===== config.mk =====
export PLATFORM = asap7
export DESIGN_NAME = lane_dropper
export DESIGN_NICKNAME = d
export VERILOG_FILES = /design/src/rtl/rhythm_pkg.sv /design/src/rtl/key_edge_detect.sv /design/src/rtl/lane_dropper.sv
export SDC_FILE = /design/constraint.sdc
export NUM_CORES = 1
export LEC_CHECK = 0
export BUFFER_PORTS_ARGS = -buffer_cell BUFx2_ASAP7_75t_R
export CAP_MARGIN = 20
export CORE_MARGIN = 1
export CORE_UTILIZATION = 45
export CORNER = BC
export CTS_CLUSTER_DIAMETER = 30
export DETAILED_ROUTE_END_ITERATION = 16
export GPL_ROUTABILITY_DRIVEN = 0
export PLACE_DENSITY = 0.71
export SLEW_MARGIN = 10
export SYNTH_ARGS = -nofsm -noshare
export SYNTH_HDL_FRONTEND = slang
export SYNTH_HIERARCHICAL = 1
export SYNTH_MINIMUM_KEEP_SIZE = 0
export SYNTH_SLANG_ARGS = --single-unit

===== constraint.sdc =====
# times in ps, capacitances in fF
create_clock -name frame_clk -period 330 [get_ports frame_clk]
set_clock_uncertainty 20 [all_clocks]
set_input_delay 16.5 -clock frame_clk [delete_from_list [all_inputs] [get_ports frame_clk]]
set_output_delay 16.5 -clock frame_clk [all_outputs]
set_load 5 [all_outputs]

===== src/rtl/rhythm_pkg.sv =====
// Shared rhythm-game definitions: keycodes, lane FSM states, playfield defaults and arrow bitmaps.
// The lane debug struct carries the perfect counter when PERFECT_GRADE_EN is defined.
package rhythm_pkg;

    localparam logic [7:0] KEY_SPACE = 8'h2c;
    localparam logic [7:0] KEY_ESC   = 8'h01;
    localparam logic [7:0] KEY_RIGHT = 8'h4f;
    localparam logic [7:0] KEY_LEFT  = 8'h50;
    localparam logic [7:0] KEY_DOWN  = 8'h51;
    localparam logic [7:0] KEY_UP    = 8'h52;

    typedef enum logic [1:0] {IDLE, WAIT, FALL, DONE} lane_state_t;

    localparam int DEF_Y_START = 100;
    localparam int DEF_Y_MAX   = 400;
    localparam int DEF_ARROW_H = 40;

    typedef struct packed {
        lane_state_t state;
        logic [7:0]  note;
        logic [7:0]  perfect_count;
    } lane_dbg_t;

    // Solid triangle arrow; bit r*40+c is row r, column c. dir: 0 up, 1 down, 2 left, 3 right.
    function automatic logic [1599:0] arrow_bitmap(input logic [1:0] dir);
        logic [1599:0] bm;
        int rr, cc, d;
        bm = '0;
        for (int r = 0; r < 40; r++) begin
            for (int c = 0; c < 40; c++) begin
                case (dir)
                    2'd0:    begin rr = r;      cc = c; end
                    2'd1:    begin rr = 39 - r; cc = c; end
                    2'd2:    begin rr = c;      cc = r; end
                    default: begin rr = 39 - c; cc = r; end
                endcase
                d = (cc >= 20) ? cc - 20 : 20 - cc;
                if (2 * d <= rr) bm[r*40+c] = 1'b1;
            end
        end
        return bm;
    endfunction

    localparam logic [1599:0] ARROW_UP_BMP    = arrow_bitmap(2'd0);
    localparam logic [1599:0] ARROW_DOWN_BMP  = arrow_bitmap(2'd1);
    localparam logic [1599:0] ARROW_LEFT_BMP  = arrow_bitmap(2'd2);
    localparam logic [1599:0] ARROW_RIGHT_BMP = arrow_bitmap(2'd3);

endpackage


===== src/rtl/key_edge_detect.sv =====
// Dual-slot keycode match with a one-frame delayed copy, giving a single press per key-down.
module key_edge_detect #(
    parameter logic [7:0] KEY_CODE = 8'h4f
) (
    input  logic       clk_i,
    input  logic       rst_i,
    input  logic [7:0] keycode_i,
    input  logic [7:0] keycode_second_i,
    output logic       match_o,
    output logic       press_o
);
    logic match_q;

    assign match_o = (keycode_i == KEY_CODE) || (keycode_second_i == KEY_CODE);
    assign press_o = match_o && !match_q;

    always_ff @(posedge clk_i) begin
        if (rst_i) match_q <= 1'b0;
        else       match_q <= match_o;
    end
endmodule


===== src/rtl/lane_dropper.sv =====
// One rhythm-game lane: drops NUM_NOTES arrows, grades hit/miss, keeps saturating counts.
// Optional macro PERFECT_GRADE_EN adds perfect_pulse and an internal perfect counter.
module lane_dropper
    import rhythm_pkg::*;
#(
    parameter logic [9:0] LANE_X      = 10'd500,
    parameter logic [7:0] KEY_CODE    = 8'h4f,
    parameter logic [7:0] START_KEY   = 8'h2c,
    parameter logic [7:0] RESTART_KEY = 8'h01,
    parameter int         Y_START     = DEF_Y_START,
    parameter int         Y_MAX       = DEF_Y_MAX,
    parameter int         ARROW_H     = DEF_ARROW_H,
    parameter int         HIT_LO      = 340,
    parameter int         START_DELAY = 220,
    parameter int         NOTE_GAP    = 60,
    parameter int         NUM_NOTES   = 4,
    parameter int         SPEED       = 1
) (
    input  logic       frame_clk,
    input  logic       Reset,
    input  logic [7:0] keycode,
    input  logic [7:0] keycode_second,
    output logic [9:0] dropX,
    output logic [9:0] dropY,
    output logic       visible,
    output logic       hit_pulse,
    output logic       miss_pulse,
    output logic [7:0] hit_count,
    output logic [7:0] miss_count,
    output logic       done,
    output logic       perfect_pulse
);
    localparam logic [9:0]  Y_START10  = 10'(Y_START);
    localparam logic [10:0] Y_MAX11    = 11'(Y_MAX);
    localparam logic [10:0] ARROW_H11  = 11'(ARROW_H);
    localparam logic [10:0] HIT_LO11   = 11'(HIT_LO);
    localparam logic [10:0] SPEED11    = 11'(SPEED);
    localparam logic [10:0] Y_CLAMP11  = 11'(Y_MAX - ARROW_H);
    localparam logic [15:0] FIRST_DLY  = 16'(START_DELAY - 1);
    localparam logic [15:0] GAP_DLY    = 16'(NOTE_GAP - 1);
    localparam logic [7:0]  LAST_NOTE  = 8'(NUM_NOTES - 1);

    lane_state_t state_q, state_d;
    logic [15:0] cnt_q, cnt_d;
    logic [7:0]  note_q, note_d;
    logic [9:0]  y_q, y_d;
    logic        vis_q, vis_d;
    logic        hit_q, hit_d;
    logic        miss_q, miss_d;
    logic [7:0]  hits_q, hits_d;
    logic [7:0]  misses_q, misses_d;
    logic        done_q, done_d;

    logic        key_match, key_press;
    logic        start_seen, restart_seen;
    logic [10:0] bottom, y_next;
    logic        hit_now;

    key_edge_detect #(.KEY_CODE(KEY_CODE)) u_key (
        .clk_i            (frame_clk),
        .rst_i            (Reset),
        .keycode_i        (keycode),
        .keycode_second_i (keycode_second),
        .match_o          (key_match),
        .press_o          (key_press)
    );

    assign start_seen   = (keycode == START_KEY)   || (keycode_second == START_KEY);
    assign restart_seen = (keycode == RESTART_KEY) || (keycode_second == RESTART_KEY);

    assign bottom  = {1'b0, y_q} + ARROW_H11;
    assign hit_now = (state_q == FALL) && (bottom < Y_MAX11) && key_press && (bottom >= HIT_LO11);

    always_comb begin
        y_next = {1'b0, y_q} + SPEED11;
        if (y_next > Y_CLAMP11) y_next = Y_CLAMP11;
    end

    always_comb begin
        state_d  = state_q;
        cnt_d    = cnt_q;
        note_d   = note_q;
        y_d      = y_q;
        vis_d    = vis_q;
        hit_d    = 1'b0;
        miss_d   = 1'b0;
        hits_d   = hits_q;
        misses_d = misses_q;
        done_d   = done_q;
        case (state_q)
            IDLE: begin
                if (start_seen) begin
                    state_d  = WAIT;
                    cnt_d    = '0;
                    note_d   = '0;
                    hits_d   = '0;
                    misses_d = '0;
                end
            end
            WAIT: begin
                if (cnt_q == ((note_q == 8'd0) ? FIRST_DLY : GAP_DLY)) begin
                    state_d = FALL;
                    y_d     = Y_START10;
                    vis_d   = 1'b1;
                    cnt_d   = '0;
                end else begin
                    cnt_d = cnt_q + 16'd1;
                end
            end
            FALL: begin
                if (bottom >= Y_MAX11 || hit_now) begin
                    // Miss has priority over a press landing on the same frame.
                    if (bottom >= Y_MAX11) begin
                        miss_d   = 1'b1;
                        misses_d = (misses_q == 8'hff) ? misses_q : misses_q + 8'd1;
                    end else begin
                        hit_d  = 1'b1;
                        hits_d = (hits_q == 8'hff) ? hits_q : hits_q + 8'd1;
                    end
                    vis_d = 1'b0;
                    if (note_q == LAST_NOTE) begin
                        state_d = DONE;
                        done_d  = 1'b1;
                    end else begin
                        state_d = WAIT;
                        note_d  = note_q + 8'd1;
                        cnt_d   = '0;
                    end
                end else begin
                    y_d = y_next[9:0];
                end
            end
            DONE: begin
                done_d = 1'b1;
                vis_d  = 1'b0;
                if (restart_seen) begin
                    state_d = IDLE;
                    done_d  = 1'b0;
                end
            end
            default: state_d = IDLE;
        endcase
    end

    always_ff @(posedge frame_clk) begin
        if (Reset) begin
            state_q  <= IDLE;
            cnt_q    <= '0;
            note_q   <= '0;
            y_q      <= Y_START10;
            vis_q    <= 1'b0;
            hit_q    <= 1'b0;
            miss_q   <= 1'b0;
            hits_q   <= '0;
            misses_q <= '0;
            done_q   <= 1'b0;
        end else begin
            state_q  <= state_d;
            cnt_q    <= cnt_d;
            note_q   <= note_d;
            y_q      <= y_d;
            vis_q    <= vis_d;
            hit_q    <= hit_d;
            miss_q   <= miss_d;
            hits_q   <= hits_d;
            misses_q <= misses_d;
            done_q   <= done_d;
        end
    end

`ifdef PERFECT_GRADE_EN
    logic       perf_q, perf_d;
    logic [7:0] perf_cnt_q, perf_cnt_d;
    lane_dbg_t  dbg;

    always_comb begin
        perf_d     = hit_now && (bottom >= HIT_LO11 + 11'd20) && (bottom < HIT_LO11 + 11'd40);
        perf_cnt_d = perf_cnt_q;
        if (state_q == IDLE && start_seen)          perf_cnt_d = '0;
        else if (perf_d && perf_cnt_q != 8'hff)     perf_cnt_d = perf_cnt_q + 8'd1;
    end

    always_ff @(posedge frame_clk) begin
        if (Reset) begin
            perf_q     <= 1'b0;
            perf_cnt_q <= '0;
        end else begin
            perf_q     <= perf_d;
            perf_cnt_q <= perf_cnt_d;
        end
    end

    assign dbg           = '{state: state_q, note: note_q, perfect_count: perf_cnt_q};
    assign perfect_pulse = perf_q;
`else
    assign perfect_pulse = 1'b0;
`endif

    assign dropX      = LANE_X;
    assign dropY      = y_q;
    assign visible    = vis_q;
    assign hit_pulse  = hit_q;
    assign miss_pulse = miss_q;
    assign hit_count  = hits_q;
    assign miss_count = misses_q;
    assign done       = done_q;

    logic unused_ok;
    assign unused_ok = key_match;
endmodule


-- Word-level counts from Yosys, hierarchy flattened
Index checks and enable logic that the tools add are counted.
- input port bits: 18
- flip-flop bits (word level): 57
- logic and storage cells: 109
- output and inout bits: 41
- reductions and logical operators: 25
- eq/ne operators: 24
- $lt $le $gt $ge: 4
- mux-type cells: 37
- bitwise logic cells: 2
- add/subtract/negate cells: 6
- operators with widths (operator ; count):
    $mux 8 ; 10
    $mux 16 ; 4
    $pmux 16 s3 ; 1
    $pmux 8 s2 ; 3
    $mux 10 ; 3
    $add 8x1->8 const B ; 3
    $ge 11x9->1 const B ; 2
    $pmux 10 s2 ; 1
    $add 16x1->16 const B ; 1
    $eq 16x8->1 ; 1
    $eq 8x1->1 const B ; 2
    $eq 8x6->1 const B ; 2
    $eq 8x7->1 const B ; 2
    $eq 8x8->1 const B ; 2
    $ne 2x2->1 const B ; 8
    $reduce_and 4->1 ; 3
    $add 10x1->11 const B ; 1
    $add 10x6->11 const B ; 1
    $gt 11x9->1 const B ; 1
    $lt 11x9->1 const B ; 1
    $mux 2 ; 5
    $reduce_and 5->1 ; 2
    $reduce_and 3->1 ; 3
    $eq 8x2->1 const B ; 1
    other kinds (16) ; 35

-- Longest topological paths before layout
Gate-level depths: netlist of the first run.
- depth in word-level cells: 8
- mapped depth: 11
- mapped depth without buffers: 9

-- Cells and area by module
The synthesis of the first run kept the hierarchy.
- modules (own cells, without submodules) (module ; area each (µm²) ; sequential area each (µm²) ; times used ; cells an instance):
    lane_dropper ; 47.924 ; 16.038 ; 1 ; 398
    key_edge_detect ; 1.473 ; 0.292 ; 1 ; 15

-- Worst setup path after synthesis of the first run
No wires, ideal clock.
- kind: input -> register
- start: in keycode_second[1]
- end: reg cnt_q[12]
- stages: 11
- data required time: 295.0 ps
- data arrival time: 237.9 ps
- library setup time: 15.0 ps
- slack: 57.1 ps
- cells stage by stage: AND2x2 > AND5x1 > OA21x2 > INVx1 > AND5x1 > AO221x1 > BUFx3 > BUFx3 > OR5x1 > XOR2x2 > AND2x2
- cells in the longest elaborated chain, start to end: 8
- elaborated cells on any way between the ends: 11
- those cells by class: eq/ne (4); reduce/logical (7)
- ends and longest elaborated chain (item ; RTL line ; text):
    start: declaration ; lane_dropper.sv:22 ; input logic [7:0] keycode_second,
    $eq 8x7->1 ; key_edge_detect.sv:14 ; assign match_o = (keycode_i == KEY_CODE) || (keycode_second_i == KEY_CODE);
    $logic_or 1x1->1 ; key_edge_detect.sv:14 ;
    $logic_and 1x1->1 ; key_edge_detect.sv:15 ; assign press_o = match_o && !match_q;
    net key_press ; lane_dropper.sv:54 ; logic key_match, key_press;
    $logic_and 1x1->1 (2 in a row) ; lane_dropper.sv:72 ; assign hit_now = (state_q == FALL) && (bottom < Y_MAX11) && key_press && (bottom >= HIT_LO11);
    $logic_or 1x1->1 ; lane_dropper.sv:111 ; if (bottom >= Y_MAX11 || hit_now) begin
    $ne 2x1->1 (no source line) ; - ;
    $reduce_and 4->1 (no source line) ; - ;
    end signal: assignment ; lane_dropper.sv:159 ; cnt_q <= cnt_d;
    end: declaration ; lane_dropper.sv:44 ; logic [15:0] cnt_q, cnt_d;
The timed path passes the listed nets, and every way through them passes these cells.
A chain may end at the register's enable or synchronous reset.

-- Final worst setup path of the first run
- start: reg y_q[4], in the netlist dropY[4]
- end: reg cnt_q[14]
- cells in the longest elaborated chain, start to end: 8
- elaborated cells on any way between the ends: 10
- those cells by class: add/sub (1); order compare (3); eq/ne (1); reduce/logical (5)
- ends and longest elaborated chain (item ; RTL line ; text):
    start: declaration ; lane_dropper.sv:46 ; logic [9:0] y_q, y_d;
    start signal: assignment ; lane_dropper.sv:161 ; y_q <= y_d;
    $add 10x6->11 * ; lane_dropper.sv:71 ; assign bottom = {1'b0, y_q} + ARROW_H11;
    $lt 11x9->1 ; lane_dropper.sv:72 ;
    $logic_and 1x1->1 (3 in a row) ; lane_dropper.sv:72 ;
    $logic_or 1x1->1 * ; lane_dropper.sv:111 ;
    $ne 2x1->1 (no source line) * ; - ;
    $reduce_and 4->1 (no source line) * ; - ;
Every way passes the cells marked *; elsewhere a longest branch is shown, timed or not.

==> reports/metrics.cfg, run 1 <==
[status]
outcome = completed

[timing]
period_needed_ps = 283
rsz0062_at_grt = false
fin_hold_ws_ps = 7.31
period_share = 0.858
relSlewSlack = 0.638
setup_ws_ps = 47.0
hold_viol_final = 0
setup_viol = 0
finalMaxSlewViolations = 0
maxClockFrequency_mhz = 3530
worst_slew_pin_slew_ps = 116
tns_ps = 0

[run]
maxCapViolations = 0

[cts]
clkTransAtPathRegs_ps = 38
numClockSinks = 56
clk_latency_ps = 46
numCtsBuffers = 5
tritoncts = done
cts_resized = 0
ctsHtreeMaxLevel = 2
cts_setup_buffers = 0
cts_buffer_depth = 2
cts-root-buf = BUFx2
holdBufCountCts = 8

[critical_path]
worstSetupStartpointType = register
arrival_ps = 299
criticalPathCategory = register to register
crit_path_end_kind = register
crit_fanout = 17
worstPathRequired_ps = 346

[logic_synthesis]
ys_warn_count = 33
synthCells = 412
syn_area_per_cell_um2 = 0.120
syn_area_um2 = 49.3

[final_layout]
n_antenna_cell = 0
nNetsFinal = 478
syn_to_final_growth_pct = 11.9
post_route_cells_drive_above_1_share = 0.299

[pwr]
power_density_nw_per_um2 = 13500
power.total_w = 0.000747
p_int_w = 0.000444
ir_worst_vdd_uv = 4180
p_sw_w = 0.000302
p_leak_nw = 34.2
power_frac_clock = 0.212
switching_share = 0.405
p_comb_frac = 0.413
seqPwrFrac = 0.375

[place]
numPortBuffers = 46
pre_cts_ws_ps = 40.9
place_hpwl_um = 770

[drt]
initialDrtViolationCount = 72
ant_nets = 0
drc = 0
routedWlPerCell_um = 1.93
route.vias.total = 3913
drt_first_pass_iters = 4
drt_wl_total_mm = 1.04
vias_per_cell = 7.29

[min_path]
hp-class = primary input to register

[floorplanning]
die_w_um = 12.5
start_util = 0.461
die_area_um2 = 155
fp.coreArea_um2 = 107
rows = 38
ios = 59
die_h_um = 12.5

[grt]
track_usage = 0.0813
grt_overflow = 0
grt_pass1_wl_mm = 1.67
grt_pass1_vias = 3713
grt_max_degree = 24

==> flip-flops by register name, summed over array words and instances, names as in the netlist <==
register       flops
state_q            2
miss_count         8
hit_count          8
done               1
visible            1
cnt_q             16
u_key/match_q      1
miss_pulse         1
dropY              9
hit_pulse          1
note_q             8
==> metrics by stage <==
stage / instance area [um^2] / utilization / std cells
5_1_grt: 55.2 / 0.516 / 537
3_3_place_gp: 53.6 / 0.501 / 521
2_1_floorplan: 49.7 / - / 422
6_report: 55.2 / 0.516 / 537
3_5_place_dp: 53.6 / 0.501 / 521
4_1_cts: 55.2 / 0.516 / 537
==> area by class of cell <==
class / count / area (um^2)
tie: 12 / 0.525
multi-input combinational: 270 / 28.3
tap: 76 / 2.22
fill: 571 / 51.8
clock buffer: 8 / 0.991
timing repair buffer: 58 / 4.29
inverter: 57 / 2.49
sequential: 56 / 16.3
==> final timing paths <==
kind,end,slack (ps),start,cells past startpoint
hold / removal,miss_count[1],7,Reset,5
hold reg to reg,hit_count[5],21,hit_count[5],1
setup reg to reg,cnt_q[14],47,dropY[4],7
setup / recovery,cnt_q[14],47,dropY[4],7
==> layout by cell type, fill, tap and decap left out, types with 3 or more instances in the layout <==
cell	n
OA211x2	6
DFFHQNx1	56
AO32x1	7
OAI21x1	12
OR5x1	10
AND3x1	22
NOR2x1	16
AOI21x1	15
BUFx2	60
AOI211x1	5
AOI221x1	3
OR3x1	27
INVx1	57
AND5x1	7
NAND2x1	14
OR4x1	14
AOI22x1	4
OR2x2	17
TIELOx1	6
BUFx3	4
AO221x1	6
AND2x2	19
AND4x1	8
TIEHIx1	6
NOR3x1	3
AO21x1	21
OA21x2	20
==> power groups by stage <==
stage          combinational, W  sequential [W]  clock [W]
6_report               0.000308        0.000280   0.000158
3_5_place_dp           0.000305        0.000290          0
4_1_cts                0.000307        0.000280   0.000159
5_1_grt                0.000322        0.000281   0.000166
2_1_floorplan          0.000289        0.000285          0
3_3_place_gp           0.000303        0.000290          0
==> per-layer routing <==
layer	wire [um]	share of wire	vias up	global-route usage
M1	-	-	1546	-
M2	402	0.39	2113	0.183
M3	515	0.50	201	0.168
M4	78	0.075	53	0.0220
M5	42	0.040	0	0.0214
M6	0	0	0	0
M7	0	0	-	0
==> worst max-delay path, stage by stage (launching register included) <==
cell      delay, ps
DFFHQNx1         57
AO211x2          30
AND5x1           33
AO221x1          20
BUFx3            26
OR3x1            30
OA21x2           33
AND3x1           21
Power figures use the tool's default switching activity.
==> run 2: changes to the inputs <==
==> constraint.sdc (replaced) <==
# times in ps, capacitances in fF
create_clock -name frame_clk -period 270 [get_ports frame_clk]
set_clock_uncertainty 20 [all_clocks]
set_input_delay 13.5 -clock frame_clk [delete_from_list [all_inputs] [get_ports frame_clk]]
set_output_delay 13.5 -clock frame_clk [all_outputs]
set_load 5 [all_outputs]
==> reports/metrics.cfg, run 2 (same netlist as run 1, synthesis figures left out) <==
[drt]
initialDrtViolationCount = 95
routedWlPerCell_um = 1.79
vias_per_cell = 7.03
drt_first_pass_iters = 3
drc = 0
drt_wl_total_mm = 1.03
ant_nets = 0
route.vias.total = 4033

[final_layout]
layout_commonest_cell = BUFx2
post_route_cells_drive_above_1_share = 0.351
largest_reg_flops = 16
nNetsFinal = 515
n_antenna_cell = 0
post-route-util = 0.546
syn_to_final_growth_pct = 18.4
largest_register = cnt_q
finalNonFillerCells = 574
final_cell_mix = 61 x BUFx2, 57 x INVx1, 56 x DFFHQNx1, 38 x BUFx3, 27 x OR3x1

[critical_path]
crit_path_end_kind = register
criticalPathCategory = register to register
worstPathRequired_ps = 287
reg2reg_to = cnt_q[14]
r2r_cells = 7
worstSetupStartpointType = register
arrival_ps = 281
r2r_start = dropY[5]
r2r_slack_ps = 6
crit_fanout = 11

[timing]
maxClockFrequency_mhz = 3790
relSlewSlack = 0.739
worst_slew_pin_slew_ps = 83.5
setup_viol = 0
fin_hold_ws_ps = 2.98
setup_ws_ps = 6.48
hold_viol_final = 0
rsz0062_at_grt = false
finalMaxSlewViolations = 0
tns_ps = 0
period_needed_ps = 264
period_share = 0.976

[cts]
cts-root-buf = BUFx2
numClockSinks = 56
clkTransAtPathRegs_ps = 37
cts_buffer_depth = 2
numCtsBuffers = 5
cts_setup_buffers = 0
ctsHtreeMaxLevel = 2
clk_latency_ps = 47
tritoncts = done

[place]
numPortBuffers = 46
pre_cts_ws_ps = -6.24
placed_cells = 556
place_hpwl_um = 790

[min_path]
hp-class = primary input to register
hp-start = Reset
hold-path-endpoint = miss_count[1]
whs_path_depth = 5

[pwr]
power_density_nw_per_um2 = 16400
ir_worst_vdd_uv = 5600
p_leak_nw = 38.6

[floorplanning]
ios = 59
die_w_um = 12.5
rows = 38
start_util = 0.461
die_h_um = 12.5
die_area_um2 = 155
fp.coreArea_um2 = 107

[grt]
grt_max_degree = 24
track_usage = 0.0820
grt_overflow = 0
grt_pass1_vias = 3759
grt_pass1_wl_mm = 1.66

[status]
outcome = completed

[run]
maxCapViolations = 0

## run 2: stage by stage
stage / cell area [um^2] / total power (W)
3_3_place_gp: 56.7 / 0.000772
3_5_place_dp: 56.7 / 0.000775
2_1_floorplan: 49.7 / 0.000701
6_report: 58.4 / 0.000956
4_1_cts: 58.4 / 0.000956
5_1_grt: 58.4 / 0.000985
## run 2: how the worst max path moves through the flow
stage	cells after the start	from	slack (ps)	endpoint
6_report	7	dropY[5]	6	cnt_q[14]
5_1_grt	7	dropY[5]	0.1	cnt_q[2]
4_1_cts	7	dropY[5]	9	cnt_q[6]
3_5_place_dp	11	keycode_second[0]	-6	hit_count[0]
3_3_place_gp	11	keycode_second[0]	-5	cnt_q[7]
2_1_floorplan	11	keycode_second[1]	3	cnt_q[12]
## run 2: power by group
| group | internal [W] | switching, W |
|---|---|---|
| registers | 0.000328 | 0.00000846 |
| clock network | 0.0000800 | 0.000108 |
| logic | 0.000167 | 0.000264 |
## run 2: timing repair
action                                  4_1_cts  5_1_grt
hold buffers                                 10        0
gates resized for setup                       0        0
hold endpoints to repair                     28        0
endpoints found under the setup margin        0        0
## run 2: final cells by class
cell class                 instances  area [um^2]
clock buffer                       7        0.831
clock inverter                     1        0.102
fill                             565         48.6
inverter                          57         2.49
multi-input combinational        270         28.3
sequential                        56         16.3
tap                               76         2.22
tie                               12        0.525
timing repair buffer              95         7.55
## run 2: worst max-delay path, cell delays in order, from the launching register on
cell      delay (ps)
DFFHQNx1          51
AO211x2           25
AND5x1            32
AO221x1           22
BUFx6f            18
OR3x1             29
OA21x2            33
AND3x1            22
## run 2: metal layers
metal	vias up	GRT usage	routed length [um]
M1	1620	-	-
M2	2162	0.179	386
M3	201	0.171	518
M4	50	0.0306	87
M5	0	0.0179	35
M6	0	0	0
M7	-	0	0
